### src/rtl/regfile_pkg.sv
// ============================================================================
//  Module   : regfile_pkg
//  Purpose  : Shared constants and enums for the register-bank write path.
//  Revision : 1.0 - initial release
// ============================================================================
`default_nettype none

package regfile_pkg;

   localparam int REG_AW = 5;
   localparam int REG_DW = 32;

   localparam logic [REG_AW-1:0] R0 = '0;

   typedef enum logic [1:0] {
      REQ_ALU      = 2'd0,
      REQ_LOAD     = 2'd1,
      REQ_PREFETCH = 2'd2
   } req_idx_e;

   typedef enum logic [0:0] {
      ARB  = 1'b0,
      HOLD = 1'b1
   } arb_state_e;

endpackage

`default_nettype wire

### src/rtl/regfile_wr_arbiter_rr_pick.sv
// ============================================================================
//  Module   : rr_pick
//  Purpose  : Rotating-priority encoder: first set request at or after ptr.
//  Revision : 1.0 - initial release
// ============================================================================
`default_nettype none

module rr_pick #(
   parameter int NREQ = 3,
   parameter int PW   = 2
) (
   input  logic [NREQ-1:0] i_req,
   input  logic [PW-1:0]   i_ptr,
   output logic [NREQ-1:0] o_onehot,
   output logic [PW-1:0]   o_idx,
   output logic            o_valid
);

   int w_pos;

   always_comb begin
      o_onehot = '0;
      o_idx    = '0;
      o_valid  = 1'b0;
      w_pos    = 0;
      for (int k = 0; k < NREQ; k++) begin
         w_pos = int'(i_ptr) + k;
         if (w_pos >= NREQ) begin
            w_pos = w_pos - NREQ;
         end
         if (!o_valid && i_req[w_pos]) begin
            o_valid         = 1'b1;
            o_onehot[w_pos] = 1'b1;
            o_idx           = PW'(w_pos);
         end
      end
   end

endmodule

`default_nettype wire

### src/rtl/regfile_wr_arbiter.sv
// ============================================================================
//  Module   : regfile_wr_arbiter
//  Purpose  : Round-robin sharing of the register-bank write port.
//  Revision : 1.0 - initial release
// ============================================================================
`default_nettype none

module regfile_wr_arbiter
   import regfile_pkg::*;
#(
   parameter int NREQ = 3,
   parameter int DW   = REG_DW,
   parameter int AW   = REG_AW
) (
   input  logic              clk,
   input  logic              rst_n,
   input  logic [NREQ-1:0]   req,
   input  logic [NREQ*AW-1:0] req_addr,
   input  logic [NREQ*DW-1:0] req_data,
   input  logic              hold,
   output logic [NREQ-1:0]   gnt,
   output logic              we_o,
   output logic [AW-1:0]     waddr_o,
   output logic [DW-1:0]     wdata_o,
   output logic              busy
);

   localparam int PW = (NREQ > 1) ? $clog2(NREQ) : 1;

   arb_state_e      r_state;
   logic [PW-1:0]   r_ptr;
   logic [NREQ-1:0] w_win;
   logic [PW-1:0]   w_idx;
   logic            w_valid;
   logic            w_grant;
   logic [AW-1:0]   w_addr;
   logic [DW-1:0]   w_data;

   rr_pick #(
      .NREQ (NREQ),
      .PW   (PW)
   ) u_pick (
      .i_req    (req),
      .i_ptr    (r_ptr),
      .o_onehot (w_win),
      .o_idx    (w_idx),
      .o_valid  (w_valid)
   );

   // HOLD state keeps grants blocked for one cycle after hold drops.
   assign w_grant = w_valid && (r_state == ARB) && !hold && rst_n;
   assign gnt     = w_grant ? w_win : '0;
   assign busy    = |(req & ~gnt);
   assign w_addr  = req_addr[int'(w_idx)*AW +: AW];
   assign w_data  = req_data[int'(w_idx)*DW +: DW];

   always_ff @(posedge clk or negedge rst_n) begin
      if (!rst_n) begin
         r_state <= ARB;
         r_ptr   <= '0;
         we_o    <= 1'b0;
         waddr_o <= '0;
         wdata_o <= '0;
      end else begin
         case (r_state)
            ARB:     if (hold)  r_state <= HOLD;
            HOLD:    if (!hold) r_state <= ARB;
            default: r_state <= ARB;
         endcase

         we_o <= 1'b0;
         if (w_grant) begin
            waddr_o <= w_addr;
            wdata_o <= w_data;
            // r0 writes are consumed but never reach the bank
            we_o    <= (w_addr != AW'(R0));
            r_ptr   <= (w_idx == PW'(NREQ-1)) ? '0 : w_idx + 1'b1;
         end
      end
   end

endmodule

`default_nettype wire

### config.mk
export PLATFORM = asap7
export DESIGN_NAME = regfile_wr_arbiter
export DESIGN_NICKNAME = d
export VERILOG_FILES = /design/src/rtl/regfile_pkg.sv /design/src/rtl/regfile_wr_arbiter_rr_pick.sv /design/src/rtl/regfile_wr_arbiter.sv
export SDC_FILE = /design/constraint.sdc
export NUM_CORES = 1
export LEC_CHECK = 0
export ABC_AREA = 0
export BUFFER_PORTS_ARGS = -buffer_cell BUFx3_ASAP7_75t_R
export CELL_PAD_IN_SITES_DETAIL_PLACEMENT = 0
export CELL_PAD_IN_SITES_GLOBAL_PLACEMENT = 1
export CORE_AREA = 1 1 12.2 12.4
export CORNER = TC
export DETAILED_ROUTE_END_ITERATION = 12
export DIE_AREA = 0 0 13.2 13.4
export PLACE_DENSITY = 0.86
export SYNTH_ARGS = -nofsm -noshare
export SYNTH_HDL_FRONTEND = slang
export SYNTH_SLANG_ARGS = --single-unit
### constraint.sdc
# times in ps, capacitances in fF
create_clock -name clk -period 340 [get_ports clk]
set_input_delay 102 -clock clk [delete_from_list [all_inputs] [get_ports clk]]
set_output_delay 102 -clock clk [all_outputs]
set_load 10 [all_outputs]
==> results.toml, run 1 <==
[floorplanning]
die_x_um = 13.2
num_rows = 41
core_area_sq_um = 123
top_level_ports = 159
die_h_um = 13.4
start_util_pct = 31.0
die_area_sq_um = 177

[worst_setup_path]
cpLargestDelayFamily = "simple AND/OR/NAND/NOR gates"
worstSetupPathType = "in -> out"
worstRegToRegCells = 6
worstReg2RegStart = "r_state"
max_stage_delay_ps = 42
worst-path-buf-inv = 3
critPathRequiredTime_ps = 238
crit_start = "req[1]"
start_kind = "input pin"
critPathMaxFanout = 3
arrival_ps = 254
r2r_slack_ps = 42
cp.depth = 7
endpoint_kind = "output pin"
path_cells = "BUFx12f -> OR3x1 -> AND4x2 -> INVx5 -> MAJx2 -> OA21x2 -> BUFx6f"
cp_slowest_cell = "AND4x2"

[final_layout]
final_cell_mix = "175 x BUFx3, 47 x AO21x1, 41 x DFFASRHQNx1, 41 x TIEHIx1"
layout_commonest_cell = "BUFx3"
n_antenna_cell = 0
fillers = 676
layout-drive-gt1-share_pct = 50.4
instances_no_fill = 584
fin_nets = 618
syn_to_final_growth_pct = 52.9

[placed_design]
dp.cells = 569
io_buffers = 158
place.gp.congestion = 0.534
preCtsSetupSlack_ps = -35.0
dp_hpwl_um = 857

[synthesis]
ys_top_cells_by_area = "DFFASRHQNx1 41%, AO221x1 14%, AO21x1 11%"
ys_ff_latch = 41
synth_area_sq_um = 38.1
yosys.area.top_type = "DFFASRHQNx1"
synth_cells = 289
synth.top_cell.area_share_pct = 40.7
avgSynthCellArea_sq_um = 0.132
synthDistinctLibCells = 26
yosysSeqAreaShare_pct = 40.7
yosys_warnings = 1

[grt]
grtUsageTotal_pct = 7.37
busiest_layer = "M2"
grt_max_degree = 44
grt_overflow = 0
grt_util_m4_pct = 3.25
grt_pass1_vias = 3572
grt_use_m2_pct = 15.4
grt_util_m3_pct = 14.1
grt_pass1_wl_um = 1700

[routing]
vias_per_cell = 6.09
drc_errors = 0
first_pass_iters = 4
vias = 3557
ant_nets = 0
drtIter0Drc = 123
wl_per_cell_um = 1.84
wl_um = 1070

[clock_tree]
cts_buffers = 5
cts_root_buffer = "BUFx4"
cts_buffer_depth = 2
cts_hold_buf = 0
cts.sinks = 41
htree_levels = 2
cts_tree = "built"
clk_latency_ps = 57
clk_pin_slew_ps = 26

[sta]
tightest_slew_ps = 126
period_needed_ps = 356
rsz0062_at_grt = "yes"
layout_setup_ws_ps = -15.9
timing.hold.ws_ps = 42.1
setup-tns-final_ps = -50.1
slew_headroom_pct = 60.5
finClkSkew_ps = 4.12
max_freq_mhz = 2810
drv_slew = 0
hold_viol_final = 0
setup_viol = 4
timing.final.crit_share_pct = 105

[min_path]
holdCritPathClass = "in -> reg"
holdPathStages = 1
min_from = "hold"

[run_status]
failed_checks = "setup timing"
status = "complete, but fails checks"

[power_and_ir_drop]
peakVddDrop_uv = 4600
power_mw = 0.664
power-per-cell-area_nw_per_um2 = 11400
p_leak_nw = 46.2

[flow_run]
max_cap_viol_count = 0
## final cells by class
cell class | instances | area [sq um] | share of cell area, %
Sequential cell | 41 | 15.5 | 26.7
Timing Repair Buffer | 186 | 17.0 | 29.2
Tie cell | 41 | 1.79 | 3.08
Tap cell | 82 | 2.39 | 4.10
Clock inverter | 2 | 0.146 | 0.250
Clock buffer | 6 | 0.714 | 1.23
Inverter | 43 | 1.97 | 3.38
Multi-Input combinational cell | 183 | 18.7 | 32.1
## power by group
| group | total (mW) | internal (mW) | switching (mW) |
|---|---|---|---|
| Clock | 0.0900 | 0.0414 | 0.0486 |
| Sequential | 0.197 | 0.169 | 0.0272 |
| Combinational | 0.378 | 0.158 | 0.220 |
## logic make-up after synthesis
logic type      after synthesis  synth area share [%]
compound gates               96                  28.7
flops                        41                  40.7
simple gates                 86                  19.9
fa+ha+maj                     1                 0.344
other cells                   1                 0.115
buf+inv                      64                  10.1
## synthesized netlist by cell type, drive strengths merged
master / count
AO21: 48
INV: 43
DFFASRHQN: 41
AND2: 40
NOR2: 38
AO221: 36
BUF: 21
OA21: 5
AND3: 3
OA22: 3
OR3: 3
AND4: 1
AOI21: 1
AOI221: 1
MAJ: 1
OA211: 1
OAI21: 1
OR2: 1
TIEHI: 1
## sequential cells by signal, summed over array words and instances, names as in the netlist
| register | cells |
|---|---|
| wdata_o | 32 |
| waddr_o | 5 |
| r_ptr | 2 |
| r_state | 1 |
| we_o | 1 |
## metal layers
layer | vias up | wire length [um]
M6 | 0 | 0
M2 | 1856 | 396
M4 | 93 | 111
M1 | 1367 | -
M3 | 241 | 470
M7 | - | 0
M5 | 0 | 96
## final timing paths
check	to
worst max register to register	wdata_o[22]
worst max-delay path	busy
max in group asynchronous	wdata_o[13]
min in group asynchronous	wdata_o[0]
worst min register to register	waddr_o[3]
worst min-delay path	r_state
## timing repair
action	4_1_cts	5_1_grt
resized for setup	17	2
setup endpoints to repair	4	4
hold endpoints to repair	0	0
pin swaps	5	4
gates cloned	0	0
setup buffers	5	2
## through the flow
stage               cell area (sq um)  utilization [%]
floorplan                        40.4                -
global placement                 56.2             45.6
detailed placement               56.2             45.6
CTS                              58.1             47.2
global route                     58.3             47.4
finish                           58.3             47.4
Note: power is estimated with default switching activity, not from simulation.
==> run 2, diff against run 1 <==
Settings changed: REMOVE_ABC_BUFFERS set to 1.
==> run 2 against run 1 <==
Against the previous run: critical path type unchanged; utilization did not move; via count decreased by 1.3%; global-route usage increased by 0.081 points; the flow still finishes with violations (setup timing); hold slack gained 1.6 ps; clock power is 5.2% lower; final cell count unchanged; count of clock-buffer cells in the layout unchanged; non-clock buffer count grew 1; highest routed layer unchanged; maximum frequency hardly changed; clock skew fell by 1.0 ps; flip-flop and latch count unchanged.
==> results.toml, run 2 (synthesis gave the netlist of run 1 again) <==
[final_layout]
layout_commonest_cell = "BUFx3"
largest_reg_flops = 32
n_antenna_cell = 0
largest_register = "wdata_o"
fillers = 666
top_regs = "wdata_o x32, waddr_o x5, r_ptr x2"
syn_to_final_growth_pct = 52.9
final_cell_area_sq_um = 58.3
multi_input_area_sq_um = 18.7
final_cell_mix = "178 x BUFx3, 47 x AO21x1, 41 x DFFASRHQNx1, 41 x TIEHIx1"
regArea_sq_um = 15.5
fin_nets = 619
layout-drive-gt1-share_pct = 50.2
postLayoutCoreUtil_pct = 47.4

[worst_setup_path]
cp_slowest_cell = "AND4x2"
arrival_ps = 254
r2r-end = "we_o"
endpoint_kind = "output pin"
path_cells = "BUFx12f -> OR3x1 -> AND4x2 -> INVx4 -> MAJx2 -> OA21x2 -> BUFx6f"
critPathMaxFanout = 4
r2r_slack_ps = 41
start_kind = "input pin"
worstReg2RegStart = "r_ptr[0]"
worst-path-buf-inv = 3
max_stage_delay_ps = 41
worstRegToRegCells = 8
critPathRequiredTime_ps = 238
cpLargestDelayFamily = "simple AND/OR/NAND/NOR gates"
worstSetupPathType = "in -> out"

[floorplanning]
die_area_sq_um = 177
start_util_pct = 31.0
top_level_ports = 159
core_area_sq_um = 123
die_x_um = 13.2
die_h_um = 13.4
num_rows = 41

[placed_design]
place.gp.congestion = 0.540
placed_area_sq_um = 56.2
io_buffers = 158
preCtsSetupSlack_ps = -29.1
dp_hpwl_um = 844

[power_and_ir_drop]
power_mw = 0.658
p_leak_nw = 46.2
peakVddDrop_uv = 5210
power-per-cell-area_nw_per_um2 = 11300

[grt]
grt_overflow = 0
grt_pass1_vias = 3602
grtUsageTotal_pct = 7.45
grt_max_degree = 43
grt_pass1_wl_um = 1700

[routing]
vias_per_cell = 6.01
first_pass_iters = 4
drtIter0Drc = 60
drc_errors = 0
wl_um = 1060
dr.max_layer_used = "M5"
m2_length_um = 386
route.m3.wl_um = 469
vias = 3511
dr_wl_m4_um = 114
wl_per_cell_um = 1.82
ant_nets = 0

[sta]
drv_slew = 0
slew_headroom_pct = 50.0
timing.hold.ws_ps = 43.7
hold_viol_final = 0
layout_setup_ws_ps = -16.2
period_needed_ps = 356
finClkSkew_ps = 3.11
timing.final.crit_share_pct = 105
setup_viol = 4
rsz0062_at_grt = "yes"
tightest_slew_ps = 160
max_freq_mhz = 2810

[clock_tree]
cts_buffer_depth = 2
cts_buffers = 5
htree_levels = 2
clk_latency_ps = 56
cts_tree = "built"
cts_root_buffer = "BUFx4"
clk_pin_slew_ps = 23
cts.sinks = 41

[min_path]
min_from = "hold"
holdCritPathClass = "in -> reg"
holdPathStages = 1
holdPathEnd = "r_state"

[run_status]
failed_checks = "setup timing"
status = "complete, but fails checks"

[flow_run]
max_cap_viol_count = 0
## run 2: changes by cell type in the layout (fill, tap and decap cells not counted), sizes merged
cell	before	now
BUF	192	193
INV	45	44
## run 2: power breakdown
part	switching (mW)	total [mW]	internal, mW
logic	0.220	0.377	0.157
clock network	0.0451	0.0853	0.0402
registers	0.0262	0.196	0.169
total	0.292	0.658	0.367
## run 2: layout make-up
type                    instances  share of cell area (%)
multi-input cells             183                    32.1
repair buffers                187                    29.3
flip-flops and latches         41                    26.7
well taps                      82                    4.10
inverters                      43                    3.38
tie cells                      41                    3.08
clock buffers                   6                    1.23
clock inverters                 1                   0.125
## run 2: worst max path at each step
stage / start / end / cells past startpoint / slack, ps
after global routing: req[2] / busy / 7 / -19
after detailed placement: req[2] / busy / 7 / -29
final: req[2] / busy / 7 / -16
after global placement: req[2] / busy / 7 / -27
after floorplan: req[2] / busy / 5 / -201
after CTS: req[0] / busy / 7 / -16
## run 2: repair_timing
| item | CTS | global route |
|---|---|---|
| setup buffers | 6 | 1 |
| hold buffers | 0 | 0 |
| pin swaps | 8 | 1 |
| resized for setup | 18 | 1 |
| endpoints found under the setup margin | 4 | 4 |
## run 2: per-layer routing
| layer | up-vias | GRT usage, % |
|---|---|---|
| M7 | - | 0 |
| M6 | 0 | 0 |
| M5 | 0 | 4.15 |
| M4 | 84 | 3.12 |
| M3 | 270 | 14.1 |
| M2 | 1789 | 15.5 |
| M1 | 1368 | - |
## run 2: metrics by stage
stage / std cells / setup TNS, ps
2_1_floorplan: 308 / -6248
3_3_place_gp: 570 / -476
3_5_place_dp: 570 / -622
4_1_cts: 583 / -41.6
5_1_grt: 584 / -68.3
6_report: 584 / -42.4
## run 2: worst register-to-register path, delay by kind of cell, from the launching register on
kind | cells | stage delay, ps
and+or+nand+nor | 1 | 29
buffers and inverters | 2 | 68
DFF | 1 | 62
AOI/OAI and AO/OA | 5 | 135
==> run 3, diff against run 2 <==
--- a/constraint.sdc
+++ b/constraint.sdc
@@ -4,2 +4,2 @@
 set_output_delay 102 -clock clk [all_outputs]
-set_load 10 [all_outputs]
+set_load 0.5 [all_outputs]
==> run 3 against run 2 <==
Against the previous run: the run still ends with setup timing unresolved; clock skew is 0.13 ps higher; flip-flop and latch count stayed put; non-clock buffer count is 2 lower; utilization is 0.30 points lower; sequential share of layout area is 0.17 points higher; worst setup slack better by 8.8 ps; critical path depth stayed put; wire length is 0.75% lower; die area stayed put; combinational power is 37% lower; global-route usage is 0.19 points lower; critical path type unchanged; largest power group unchanged; highest routed layer unchanged.
==> results.toml, run 3 (synthesis gave the netlist of run 1 again) <==
[run_status]
status = "complete, but fails checks"
failed_checks = "setup timing"

[worst_setup_path]
worst-path-buf-inv = 3
worstReg2RegStart = "r_ptr[1]"
path_cells = "BUFx12f -> OR3x1 -> AND4x2 -> INVx4 -> MAJx2 -> OA21x2 -> BUFx3"
arrival_ps = 245
worstRegToRegCells = 10
worstSetupPathType = "in -> out"
endpoint_kind = "output pin"
start_kind = "input pin"
r2r-end = "we_o"
cpLargestDelayFamily = "simple AND/OR/NAND/NOR gates"
r2r_slack_ps = 34
critPathMaxFanout = 4
critPathRequiredTime_ps = 238
cp_slowest_cell = "AND4x2"
max_stage_delay_ps = 41

[clock_tree]
cts_hold_buf = 0
cts.sinks = 41
cts_buffer_depth = 2
clk_latency_ps = 57
cts_buffers = 5
clk_pin_slew_ps = 24
cts_tree = "built"
cts_root_buffer = "BUFx4"
htree_levels = 2

[routing]
ant_nets = 0
first_pass_iters = 4
vias = 3467
wl_per_cell_um = 1.81
drtIter0Drc = 110
wl_um = 1050
drc_errors = 0
vias_per_cell = 5.95

[grt]
grt_max_degree = 44
grt_pass1_vias = 3483
grt_pass1_wl_um = 1650
grtUsageTotal_pct = 7.27
grt_overflow = 0

[sta]
max_freq_mhz = 2880
timing.final.crit_share_pct = 102
drv_slew = 0
setup-tns-final_ps = -8.57
tightest_slew_ps = 133
slew_headroom_pct = 58.4
period_needed_ps = 347
rsz0062_at_grt = "yes"
finClkSkew_ps = 3.24
layout_setup_ws_ps = -7.39
setup_viol = 2
hold_viol_final = 0

[floorplanning]
top_level_ports = 159
die_h_um = 13.4
die_x_um = 13.2
core_area_sq_um = 123
num_rows = 41
die_area_sq_um = 177
start_util_pct = 31.0

[final_layout]
fin_nets = 617
fillers = 668
final_cell_area_sq_um = 58.0
largest_register = "wdata_o"
layout_commonest_cell = "BUFx3"
largest_reg_flops = 32
syn_to_final_growth_pct = 52.0
n_antenna_cell = 0
multi_input_area_sq_um = 18.7
layout-drive-gt1-share_pct = 50.1
regArea_sq_um = 15.5
top_regs = "wdata_o x32, waddr_o x5, r_ptr x2"
final_cell_mix = "180 x BUFx3, 47 x AO21x1, 41 x DFFASRHQNx1, 41 x TIEHIx1"

[power_and_ir_drop]
p_leak_nw = 45.3
power-per-cell-area_nw_per_um2 = 8990
peakVddDrop_uv = 3800

[min_path]
holdPathStages = 1
min_from = "hold"
holdCritPathClass = "in -> reg"
holdPathEnd = "r_state"

[placed_design]
io_buffers = 158
dp_hpwl_um = 845
place.gp.congestion = 0.540
placed_area_sq_um = 56.1

[flow_run]
max_cap_viol_count = 0
run 3: cell types whose count changed in the layout (fill, tap and decap cells not counted), sizes merged:
cell	before	now
BUF	193	191
INV	44	45
run 3: power by group:
group	leakage [nW]	internal (mW)	switching [mW]
sequential	6.92	0.169	0.0269
clock	1.01	0.0391	0.0476
combinational	37.3	0.151	0.0870
total	45.3	0.359	0.162
run 3: routing by layer:
layer / part of all wire (%) / GRT usage [%] / wire length, um
M2: 36 / 15.1 / 382
M3: 43 / 13.3 / 453
M4: 12 / 3.61 / 127
M5: 8.5 / 4.01 / 89
M6: 0 / 0 / 0
M7: 0 / 0 / 0
run 3: worst max-delay path by stage:
stage / startpoint / end / slack (ps) / cells past startpoint
global placement: req[2] / wdata_o[4] / -26 / 8
CTS: req[0] / busy / -7 / 7
floorplan: req[2] / busy / -182 / 5
global route: req[0] / busy / -11 / 7
detailed placement: req[2] / wdata_o[16] / -31 / 8
finish: req[0] / busy / -7 / 7
run 3: worst reg2reg max path: stages (launching register included):
cell,delay (ps)
DFFASRHQNx1,66
INVx2,20
BUFx3,22
AOI221x1,20
BUFx3,26
BUFx3,18
BUFx3,19
AO221x1,31
OA22x2,28
OR3x1,29
OA21x2,24
run 3: through the flow:
stage | hold slack [ps] | util [%] | power (mW) | instances | setup WS, ps
after global routing | 38.7 | 47.1 | 0.544 | 583 | -11.1
after detailed placement | 72.8 | 45.6 | 0.433 | 569 | -31.4
after global placement | 73.2 | 45.6 | 0.431 | 569 | -25.6
final | 42.8 | 47.1 | 0.521 | 583 | -7.39
after floorplan | 68.7 | - | 0.322 | 308 | -182
after CTS | 41.2 | 46.9 | 0.524 | 581 | -7.30
run 3: final cells by class:
cell class / instances / area share (%)
multi-input cells: 183 / 32.3
clock buffers: 6 / 1.18
tie cells: 41 / 3.09
clock inverters: 2 / 0.277
flip-flops and latches: 41 / 26.8
well taps: 82 / 4.13
repair buffers: 185 / 28.8
inverters: 43 / 3.37
run 3: what timing repair did:
| action | in CTS | in global routing |
|---|---|---|
| endpoints found under the setup margin | 4 | 4 |
| resized for setup | 10 | 0 |
| setup buffers | 4 | 2 |
| pin swaps | 7 | 1 |
